$ cat config.mk
export PLATFORM = asap7
export DESIGN_NAME = pipe_hazard_ctrl
export DESIGN_NICKNAME = d
export VERILOG_FILES = /design/src/rtl/pipe_hazard_ctrl.sv
export SDC_FILE = /design/constraint.sdc
export NUM_CORES = 1
export LEC_CHECK = 0
export BUFFER_PORTS_ARGS = -buffer_cell BUFx2_ASAP7_75t_R
export CORE_ASPECT_RATIO = 0.9
export CORE_UTILIZATION = 50
export CORNER = TC
export DETAILED_ROUTE_END_ITERATION = 7
export HOLD_SLACK_MARGIN = 10.0
export PLACE_DENSITY = 0.76
export SYNTH_ARGS = -nofsm -noshare
export SYNTH_HDL_FRONTEND = slang
export SYNTH_SLANG_ARGS = --single-unit
$ cat constraint.sdc
# times in ps, capacitances in fF
create_clock -name clock -period 360 [get_ports clock]
set_input_delay 0 -clock clock [delete_from_list [all_inputs] [get_ports clock]]
set_output_delay 0 -clock clock [all_outputs]
set_load 0.5 [all_outputs]
$ cat src/rtl/pipe_hazard_ctrl.sv
// In-flight instruction chain from decode to writeback: RAW hazard detection,
// writeback bypass selection, branch squash and saturating performance counters.
module pipe_hazard_ctrl #(
    parameter int            IW       = 8,
    parameter int            RW       = 2,
    parameter int            STAGES   = 4,
    parameter int            BR_STAGE = 3,
    parameter int            FWD      = 1,
    parameter int            CW       = 16,
    parameter logic [IW-1:0] NOP      = 8'b00001010
) (
    input  logic                 clock,
    input  logic                 reset,
    input  logic                 fetch_valid,
    input  logic [IW-1:0]        fetch_instr,
    input  logic                 fetch_wr,
    input  logic [RW-1:0]        fetch_dst,
    input  logic                 fetch_use1,
    input  logic                 fetch_use2,
    input  logic [RW-1:0]        fetch_src1,
    input  logic [RW-1:0]        fetch_src2,
    output logic                 fetch_ready,
    input  logic                 flush,
    input  logic                 count_en,
    input  logic                 count_clr,
    output logic [STAGES*IW-1:0] stage_instr,
    output logic [STAGES-1:0]    stage_valid,
    output logic                 stall,
    output logic                 fwd_sel1,
    output logic                 fwd_sel2,
    output logic                 rf_write,
    output logic [RW-1:0]        rf_waddr,
    output logic [CW-1:0]        cycle_cnt,
    output logic [CW-1:0]        stall_cnt,
    output logic [CW-1:0]        flush_cnt,
    output logic [CW-1:0]        retire_cnt
);

    localparam bit FWD_EN = (FWD != 0);

    logic [STAGES:1] valid_q;
    logic [STAGES:1] wr_q;
    logic [IW-1:0]   instr_q [1:STAGES];
    logic [RW-1:0]   dst_q   [1:STAGES];

    // Source fields are only consulted while the instruction sits in decode,
    // so they are not carried down the chain.
    logic            use1_q;
    logic            use2_q;
    logic [RW-1:0]   src1_q;
    logic [RW-1:0]   src2_q;

    logic mid_hit1;
    logic mid_hit2;
    logic wb_hit1;
    logic wb_hit2;
    logic need1;
    logic need2;
    logic stall1;
    logic stall2;
    logic hold;

    always_comb begin
        mid_hit1 = 1'b0;
        mid_hit2 = 1'b0;
        wb_hit1  = 1'b0;
        wb_hit2  = 1'b0;
        for (int j = 2; j <= STAGES; j++) begin
            if (valid_q[j] && wr_q[j]) begin
                if (dst_q[j] == src1_q) begin
                    if (j == STAGES) wb_hit1  = 1'b1;
                    else             mid_hit1 = 1'b1;
                end
                if (dst_q[j] == src2_q) begin
                    if (j == STAGES) wb_hit2  = 1'b1;
                    else             mid_hit2 = 1'b1;
                end
            end
        end
    end

    assign need1  = valid_q[1] && use1_q;
    assign need2  = valid_q[1] && use2_q;
    // A writeback-stage match only stalls when the bypass is not built in.
    assign stall1 = need1 && (mid_hit1 || (wb_hit1 && !FWD_EN));
    assign stall2 = need2 && (mid_hit2 || (wb_hit2 && !FWD_EN));
    assign stall  = stall1 || stall2;

    assign fwd_sel1 = FWD_EN && need1 && wb_hit1 && !stall;
    assign fwd_sel2 = FWD_EN && need2 && wb_hit2 && !stall;

    assign hold        = stall && !flush;
    assign fetch_ready = !stall && !flush;

    always_ff @(posedge clock) begin
        if (reset) begin
            valid_q <= '0;
            wr_q    <= '0;
            for (int k = 1; k <= STAGES; k++) begin
                instr_q[k] <= NOP;
                dst_q[k]   <= '0;
            end
            use1_q <= 1'b0;
            use2_q <= 1'b0;
            src1_q <= '0;
            src2_q <= '0;
        end else begin
            for (int k = 2; k <= STAGES; k++) begin
                if ((flush && k < BR_STAGE) || (hold && k == 2)) begin
                    valid_q[k] <= 1'b0;
                    wr_q[k]    <= 1'b0;
                    instr_q[k] <= NOP;
                    dst_q[k]   <= '0;
                end else begin
                    valid_q[k] <= valid_q[k-1];
                    wr_q[k]    <= wr_q[k-1];
                    instr_q[k] <= instr_q[k-1];
                    dst_q[k]   <= dst_q[k-1];
                end
            end

            if (flush || (!hold && !fetch_valid)) begin
                valid_q[1] <= 1'b0;
                wr_q[1]    <= 1'b0;
                instr_q[1] <= NOP;
                dst_q[1]   <= '0;
                use1_q     <= 1'b0;
                use2_q     <= 1'b0;
                src1_q     <= '0;
                src2_q     <= '0;
            end else if (!hold) begin
                valid_q[1] <= 1'b1;
                wr_q[1]    <= fetch_wr;
                instr_q[1] <= fetch_instr;
                dst_q[1]   <= fetch_dst;
                use1_q     <= fetch_use1;
                use2_q     <= fetch_use2;
                src1_q     <= fetch_src1;
                src2_q     <= fetch_src2;
            end
        end
    end

    function automatic logic [CW-1:0] sat_inc(input logic [CW-1:0] cnt, input logic inc);
        if (inc && (cnt != {CW{1'b1}})) return cnt + CW'(1);
        return cnt;
    endfunction

    always_ff @(posedge clock) begin
        if (reset || count_clr) begin
            cycle_cnt  <= '0;
            stall_cnt  <= '0;
            flush_cnt  <= '0;
            retire_cnt <= '0;
        end else if (count_en) begin
            cycle_cnt  <= sat_inc(cycle_cnt, 1'b1);
            stall_cnt  <= sat_inc(stall_cnt, hold);
            flush_cnt  <= sat_inc(flush_cnt, flush);
            retire_cnt <= sat_inc(retire_cnt, valid_q[STAGES]);
        end
    end

    for (genvar k = 1; k <= STAGES; k++) begin : g_stage_out
        assign stage_instr[k*IW-1 -: IW] = instr_q[k];
        assign stage_valid[k-1]          = valid_q[k];
    end

    assign rf_write = valid_q[STAGES] && wr_q[STAGES];
    assign rf_waddr = dst_q[STAGES];

endmodule

==> impl_metrics.env, run 1 <==
export IMPL_power_leakage_nw=100
export IMPL_start_util_pct=51.0
export IMPL_cts_max_level=4
export IMPL_reg2reg_depth=5
export IMPL_drc_errors=0
export IMPL_diodes=0
export IMPL_tightest_slew_ps=144
export IMPL_nets=856
export IMPL_crit_fanout=24
export IMPL_holdPathStages=6
export IMPL_fin_setup_tns_ps=0
export IMPL_finClkSkew_ps=8.79
export IMPL_clk_latency_ps=86
export IMPL_cts_buffers=17
export IMPL_wl_mm=1.74
export IMPL_grt_max_degree=48
export IMPL_drt_initial_drc_count=146
export IMPL_clockBufferDepth=2
export IMPL_relSlewSlack_pct=55.1
export IMPL_netlist_area_um2=77.4
export IMPL_reg2reg_slack_ps=48
export IMPL_grt_pass1_vias=5977
export IMPL_min_to="flush_cnt[12]"
export IMPL_io_pins=130
export IMPL_routabilityCongestion=0.553
export IMPL_slew_violations=0
export IMPL_start_kind="register"
export IMPL_final_cell_mix="BUFx2, DFFHQNx1, INVx1"
export IMPL_detail_route_antenna_nets=0
export IMPL_vias_per_cell=6.72
export IMPL_critPathRequiredTime_ps=360
export IMPL_peakVddDrop_v=0.00413
export IMPL_path_cells="XOR2x2 > OR3x1 > AND4x2 > BUFx10 > AND5x1 > BUFx2"
export IMPL_post_synth_cell_area_avg_um2=0.127
export IMPL_tritoncts="built"
export IMPL_max_cap_violations=0
export IMPL_fin_crit_sh_pct=97.1
export IMPL_cts_sinks=118
export IMPL_core_area_um2=152
export IMPL_die_area_um2=209
export IMPL_grtUsageTotal_pct=10.1
export IMPL_fin_hold_ws_ps=14.0
export IMPL_layout_commonest_cell="BUFx2"
export IMPL_dieWidth_um=15.1
export IMPL_min_path_type="primary input to register"
export IMPL_io_buffers=129
export IMPL_p_total_mw=0.918
export IMPL_fin_cells=932
export IMPL_worstPathArrival_ps=349
export IMPL_rows=43
export IMPL_cpMaxStageDelayCell="DFFHQNx1"
export IMPL_grt_pass1_wl_mm=2.76
export IMPL_yosysUniqueCellTypes=30
export IMPL_path_class="register to output port"
export IMPL_max_freq_mhz=2860
export IMPL_syn_nets=631
export IMPL_rsz0062_at_grt="no"
export IMPL_vias=6264
export IMPL_crit_family="simple AND/OR/NAND/NOR gates"
export IMPL_drive_above_1_share_pct=42.3
export IMPL_status="finished, final reports clean"
export IMPL_clock_root_buffer="BUFx4"
export IMPL_setup_violations=0
export IMPL_synth_yosys_seq_area_share_pct=44.5
export IMPL_holdCritStartpoint="flush"
export IMPL_timing_critical_path_buf_inv=2
export IMPL_ys_ff_latch=118
export IMPL_powerDensity_nw_per_um2=9090
export IMPL_die_h_um=13.8
export IMPL_wl_per_cell_um=1.87
export IMPL_critPathMaxStageDelay_ps=65
export IMPL_path_depth=6
export IMPL_post_place_cells=801
export IMPL_r2r_start="retire_cnt[3]"
export IMPL_r2r_end="retire_cnt[12]"
export IMPL_hold_violations=0
export IMPL_dp_final_hpwl_mm=1.15
export IMPL_cp_end_kind="output port"
export IMPL_syn_inst=608
export IMPL_ys_warnings_count=5
export IMPL_syn_to_final_growth_pct=30.5
export IMPL_path_clk_slew_ps=14
export IMPL_period_needed_ps=349
export IMPL_overflow=0
export IMPL_dr_pass1_iters=3
[power by group]
part	leakage [nW]	internal [mW]	switching [mW]
Clock	8.36	0.315	0.159
Combinational	66.0	0.0246	0.0226
Sequential	25.8	0.394	0.00254
[state kept, by name, indices dropped and copies added, names as in the netlist]
register and flops:
use2_q 1, instr_q 32, retire_cnt 16, stage_valid 4
stall_cnt 16, src2_q 2, wr_q 4, dst_q 8
flush_cnt 16, use1_q 1, cycle_cnt 16, src1_q 2
[worst min-delay path, delay by kind of cell]
family                 cells  cell delay, ps
buffers and inverters      2              38
AOI/OAI and AO/OA          1              11
and+or+nand+nor            3              59
[routing by layer]
metal	up-vias	routed length [µm]	global-route usage, %
M7	-	0	0
M6	2	0	0
M5	2	89	4.29
M4	105	174	3.67
M3	412	850	19.7
M2	3288	625	21.9
M1	2455	-	-
[what timing repair did]
action | 4_1_cts | 5_1_grt
gates resized for setup | 6 | 2
endpoints found under the setup margin | 3 | 4
hold buffers | 91 | 0
cloned | 0 | 1
endpoints found under the hold margin | 82 | 0
setup buffers | 3 | 4
[cells in the mapped netlist]
master	number	area share, %
AND3x2	1	0.13
OR2x2	9	1.0
OR3x1	29	3.3
AO32x1	8	1.2
INVx1	117	6.6
NAND2x1	20	2.3
BUFx6f	1	0.19
OA211x2	23	3.5
OA21x2	13	1.7
BUFx2	27	2.5
AO21x1	18	2.0
OR5x1	10	1.5
AOI211x1	2	0.45
AND2x4	1	0.19
AND4x1	4	0.53
AND5x1	2	0.30
OA31x2	1	0.28
DFFHQNx1	118	44
XNOR2x1	1	0.23
AND3x1	51	5.8
AOI21x1	11	1.7
NOR2x1	42	4.7
OAI21x1	29	4.4
AND2x2	16	1.8
XNOR2x2	14	2.9
NAND3x1	1	0.21
XOR2x2	8	1.7
BUFx3	4	0.45
NOR3x1	6	1.2
OR4x1	21	2.8
[layout make-up]
cell class | instances | area (µm²)
sequential | 118 | 34.4
fill | 731 | 50.7
clock inverter | 3 | 0.219
inverter | 117 | 5.13
clock buffer | 29 | 5.54
timing repair buffer | 238 | 17.8
tap | 86 | 2.51
multi-input combinational | 341 | 35.4
[worst max path at each step]
stage                     slack [ps]        endpoint            from
final                             11        fwd_sel2     dst_q[0][7]
after global routing             0.9        fwd_sel2       src2_q[1]
after CTS                        0.6           stall  stage_valid[0]
after detailed placement          44   stall_cnt[15]  stage_valid[0]
after global placement            50   stall_cnt[15]  stage_valid[0]
after floorplan                   55  retire_cnt[12]   retire_cnt[2]
[cells by family (layout without fill, tap and decap cells)]
logic type,Yosys count,in the layout,share of synthesized area (%)
flip-flops,118,118,44.5
AO/OA/AOI/OAI,105,105,15.2
XOR/XNOR,23,23,4.79
buffers and inverters,149,387,9.80
AND/OR/NAND/NOR,213,213,25.8
[per-stage QoR]
step	area [µm²]	worst slack (ps)	utilization, %
final	101	10.5	66.6
after global routing	101	0.911	66.6
after CTS	101	0.609	66.3
after detailed placement	87.8	43.5	57.8
after global placement	87.8	50.4	57.8
after floorplan	77.4	54.7	-
No activity file was read; power rests on OpenSTA's default activity.
==> run 2, diff against run 1 <==
--- a/config.mk
+++ b/config.mk
@@ -10,4 +10,5 @@
 export CORE_UTILIZATION = 50
 export CORNER = TC
+export CTS_BUF_LIST = BUFx2_ASAP7_75t_R BUFx4_ASAP7_75t_R BUFx8_ASAP7_75t_R
 export DETAILED_ROUTE_END_ITERATION = 7
 export HOLD_SLACK_MARGIN = 10.0
==> constraint.sdc (replaced) <==
# times in ps, capacitances in fF
create_clock -name clock -period 360 [get_ports clock]
set_input_delay 18 -clock clock [delete_from_list [all_inputs] [get_ports clock]]
set_output_delay 18 -clock clock [all_outputs]
set_load 0.5 [all_outputs]
==> run 2 against run 1 <==
Compared with the run above:
- combinational power is 8.3% lower
- clock skew is 2.6 ps lower
- worst hold slack improved by 1.6 ps
- first-iteration DRC count down 4.1%
- setup slack better by 0.33 ps
- register-to-register slack about the same
- maximum frequency is essentially flat
- sequential share of layout area up 0.80 points
- clock power decreased by 26%
- critical endpoint is now fwd_sel1
==> impl_metrics.env, run 2 (synthesis gave the netlist of run 1 again) <==
export IMPL_routed_wl_m4_um=156
export IMPL_detail_route_antenna_nets=0
export IMPL_slew_violations=0
export IMPL_tritoncts="built"
export IMPL_finClkSkew_ps=6.24
export IMPL_clockBufferDepth=2
export IMPL_cp_end_kind="output port"
export IMPL_status="finished, final reports clean"
export IMPL_path_clk_slew_ps=16
export IMPL_rows=43
export IMPL_grtUsageTotal_pct=9.87
export IMPL_io_pins=130
export IMPL_start_kind="register"
export IMPL_path_class="register to output port"
export IMPL_powerDensity_nw_per_um2=7990
export IMPL_io_buffers=129
export IMPL_min_path_type="primary input to register"
export IMPL_drt_initial_drc_count=140
export IMPL_period_needed_ps=349
export IMPL_nets=841
export IMPL_die_area_um2=209
export IMPL_dp_final_hpwl_mm=1.17
export IMPL_wl_per_cell_um=1.86
export IMPL_grt_pass1_vias=5854
export IMPL_fin_setup_tns_ps=0
export IMPL_cts_buffers=17
export IMPL_drt_m2_wl_um=620
export IMPL_worstPathArrival_ps=331
export IMPL_nFillCells=757
export IMPL_clock_root_buffer="BUFx4"
export IMPL_regMostFlops="instr_q"
export IMPL_tightest_slew_ps=144
export IMPL_dr_pass1_iters=5
export IMPL_clk_latency_ps=79
export IMPL_finalCoreUtilization_pct=65.1
export IMPL_syn_to_final_growth_pct=27.6
export IMPL_grt_pass1_wl_mm=2.69
export IMPL_drc_errors=0
export IMPL_layout_commonest_cell="BUFx2"
export IMPL_diodes=0
export IMPL_relSlewSlack_pct=54.9
export IMPL_setup_violations=0
export IMPL_start_util_pct=51.0
export IMPL_routabilityCongestion=0.555
export IMPL_dr_wl_m3_um=841
export IMPL_peakVddDrop_v=0.00367
export IMPL_crit_fanout=6
export IMPL_wl_mm=1.70
export IMPL_cts_sinks=118
export IMPL_max_freq_mhz=2860
export IMPL_power_leakage_nw=98.0
export IMPL_cts_max_level=4
export IMPL_fin_crit_sh_pct=97.0
export IMPL_reg2reg_slack_ps=47
export IMPL_max_cap_violations=0
export IMPL_overflow=0
export IMPL_largest_reg_flops=32
export IMPL_core_area_um2=152
export IMPL_hold_violations=0
export IMPL_dieWidth_um=15.1
export IMPL_grt_max_degree=24
export IMPL_critPathRequiredTime_ps=342
export IMPL_drive_above_1_share_pct=41.4
export IMPL_vias=6149
export IMPL_final_cell_mix="BUFx2, DFFHQNx1, INVx1"
export IMPL_vias_per_cell=6.71
export IMPL_die_h_um=13.8
run 2: cell types whose count changed in the layout (fill, tap and decap cells not counted), sizes merged:
cell / previous run / this run
INV: 120 / 129
BUF: 267 / 243
run 2: path summary, 6_finish.rpt:
kind	from	to	cells past startpoint
setup / recovery	dst_q[0][4]	fwd_sel1	6
hold / removal	reset	instr_q[0][24]	4
setup reg to reg	retire_cnt[3]	retire_cnt[12]	5
hold reg to reg	instr_q[0][27]	instr_q[0][35]	1
run 2: layout make-up:
cell class	count	area (µm²)	area share, %
inverters	117	5.15	5.21
repair buffers	223	17.0	17.2
multi-input cells	341	35.4	35.9
clock inverters	12	0.948	0.960
clock buffers	20	3.32	3.37
flip-flops and latches	118	34.4	34.9
well taps	86	2.51	2.54
run 2: routing by layer:
| metal | vias to the layer above | global-route usage, % | part of all wire, % |
|---|---|---|---|
| M1 | 2425 | - | - |
| M2 | 3244 | 21.0 | 36 |
| M3 | 371 | 19.5 | 49 |
| M4 | 109 | 3.83 | 9.2 |
| M5 | 0 | 4.03 | 4.9 |
| M6 | 0 | 0 | 0 |
| M7 | - | 0 | 0 |
run 2: where the power goes:
part | internal [mW] | switching (mW)
clock network | 0.189 | 0.162
registers | 0.393 | 0.00245
logic | 0.0218 | 0.0214
total | 0.603 | 0.186
run 2: critical path, cell delays in order (launching register included):
cell	delay, ps
DFFHQNx1	64
XOR2x2	42
OR3x1	16
AND4x2	48
BUFx12f	23
AND5x1	38
BUFx2	20
run 2: stage by stage:
step | worst slack, ps | instances | instance area, µm² | power, mW | hold WS, ps
floorplan | 54.7 | 608 | 77.4 | 0.429 | 28.4
global placement | 52.9 | 802 | 87.9 | 0.438 | 45.5
detailed placement | 46.3 | 802 | 87.9 | 0.439 | 45.7
CTS | 4.92 | 907 | 97.8 | 0.790 | 12.1
global route | -0.514 | 917 | 98.7 | 0.806 | 11.0
finish | 10.9 | 917 | 98.7 | 0.789 | 15.7
run 2: repair_timing:
action,in CTS,in global routing
endpoints found under the setup margin,3,3
pin swaps,0,2
setup buffers,10,8
hold endpoints to repair,56,2
resized for setup,4,3
cloned,2,0
hold buffers,61,2
==> run 3, diff against run 2 <==
CORE_ASPECT_RATIO = not set   (was 0.9)
CORE_MARGIN = 2.5   (was not set)
==> run 3 against run 2 <==
Compared with the run above:
- clock skew is 2.2 ps lower
- critical path depth stayed put
- setup slack better by 7.4 ps
- flip-flop and latch count stayed put
- cell count is 0.65% lower
- die area is 46% higher
- cell area is 0.74% lower
- via count is 2.4% lower
- first-iteration DRC count is 23% lower
- critical path type unchanged
==> impl_metrics.env, run 3 (synthesis gave the netlist of run 1 again) <==
export IMPL_die_area_um2=304
export IMPL_grt_pass1_vias=5740
export IMPL_start_util_pct=51.5
export IMPL_layout_commonest_cell="BUFx2"
export IMPL_cp_end_kind="output port"
export IMPL_cts_buffers=17
export IMPL_period_needed_ps=342
export IMPL_rows=45
export IMPL_crit_start="src1_q[0]"
export IMPL_diodes=0
export IMPL_clockBufferDepth=2
export IMPL_path_class="register to output port"
export IMPL_max_freq_mhz=2930
export IMPL_regMostFlops="instr_q"
export IMPL_slew_violations=0
export IMPL_dr_pass1_iters=4
export IMPL_max_cap_violations=0
export IMPL_nets=832
export IMPL_largest_reg_flops=32
export IMPL_timing_critical_path_buf_inv=2
export IMPL_vias_per_cell=6.59
export IMPL_core_area_um2=150
export IMPL_powerDensity_nw_per_um2=8060
export IMPL_grt_pass1_wl_mm=2.83
export IMPL_fin_crit_sh_pct=94.9
export IMPL_finalCoreUtilization_pct=65.2
export IMPL_drive_above_1_share_pct=40.6
export IMPL_tightest_slew_ps=137
export IMPL_power_leakage_nw=96.0
export IMPL_register_area_um2=34.4
export IMPL_detail_route_antenna_nets=0
export IMPL_cts_max_level=4
export IMPL_hold_violations=0
export IMPL_start_kind="register"
export IMPL_grtUsageTotal_pct=7.25
export IMPL_critPathRequiredTime_ps=342
export IMPL_die_h_um=17.4
export IMPL_nFillCells=738
export IMPL_worstPathArrival_ps=324
export IMPL_drt_initial_drc_count=108
export IMPL_critPathMaxStageDelay_ps=65
export IMPL_relSlewSlack_pct=57.2
export IMPL_grt_max_degree=48
export IMPL_io_pins=130
export IMPL_min_path_type="primary input to register"
export IMPL_path_clk_slew_ps=15
export IMPL_clock_root_buffer="BUFx4"
export IMPL_crit_family="simple AND/OR/NAND/NOR gates"
export IMPL_cpMaxStageDelayCell="DFFHQNx1"
export IMPL_clk_latency_ps=77
export IMPL_finClkSkew_ps=4.09
export IMPL_dp_final_hpwl_mm=1.36
export IMPL_wl_mm=1.84
export IMPL_tritoncts="built"
export IMPL_vias=6000
export IMPL_crit_fanout=12
export IMPL_path_cells="XOR2x2 > OR3x1 > AND4x2 > BUFx10 > AND5x1 > BUFx2"
export IMPL_wl_per_cell_um=2.02
export IMPL_peakVddDrop_v=0.00226
export IMPL_fin_setup_tns_ps=0
export IMPL_holdCritStartpoint="count_clr"
export IMPL_io_buffers=129
export IMPL_routabilityCongestion=0.543
export IMPL_dieWidth_um=17.4
export IMPL_status="finished, final reports clean"
export IMPL_syn_to_final_growth_pct=26.6
export IMPL_overflow=0
export IMPL_cts_sinks=118
export IMPL_drc_errors=0
export IMPL_setup_violations=0
export IMPL_rsz0062_at_grt="no"
export IMPL_multi_input_area_um2=35.5
export IMPL_final_cell_mix="BUFx2, INVx1, DFFHQNx1"
export IMPL_r2r_start="stage_valid[0]"
## run 3: through the flow
step	hold WS [ps]	power, mW	worst slack (ps)	instances	instance area (µm²)
after floorplan	28.4	0.429	54.7	608	77.4
after global placement	45.9	0.439	47.7	806	87.9
after detailed placement	45.9	0.439	43.4	806	87.9
after CTS	10.6	0.792	0.0592	907	97.5
after global routing	11.0	0.807	4.61	911	98.0
final	11.6	0.790	18.3	911	98.0
## run 3: worst paths after layout
path | cells past startpoint | slack (ps) | to
worst max-delay path | 6 | 18 | fwd_sel2
worst min-delay path | 4 | 12 | flush_cnt[15]
worst max register to register | 8 | 29 | stall_cnt[12]
worst min register to register | 1 | 48 | instr_q[0][33]
## run 3: repair_timing
action	in CTS	in global routing
gates resized for setup	6	3
setup buffers	8	2
pin swaps	0	2
cloned	0	2
hold endpoints to repair	59	0
hold buffers	62	0
setup endpoints to repair	3	3
## run 3: area by class of cell
type	instances	area share, %
clock inverters	9	0.625
multi-input cells	341	36.2
clock buffers	22	3.75
well taps	90	2.68
inverters	117	5.22
flip-flops and latches	118	35.1
repair buffers	214	16.4
## run 3: worst min-delay path, cell delays in order
cell	delay (ps)
BUFx2	14
BUFx2	17
OR2x2	36
AOI21x1	14
## run 3: power by group
part,leakage [nW],switching (mW),total (mW),internal [mW]
combinational,64.5,0.0210,0.0425,0.0215
sequential,25.9,0.00247,0.396,0.393
clock,5.58,0.150,0.351,0.202
total,96.0,0.173,0.790,0.616
## run 3: routing by layer
metal | wire, µm | GRT usage, %
M2 | 636 | 14.0
M6 | 0 | 0
M7 | 0 | 0
M4 | 236 | 4.22
M5 | 93 | 2.74
M3 | 873 | 14.4
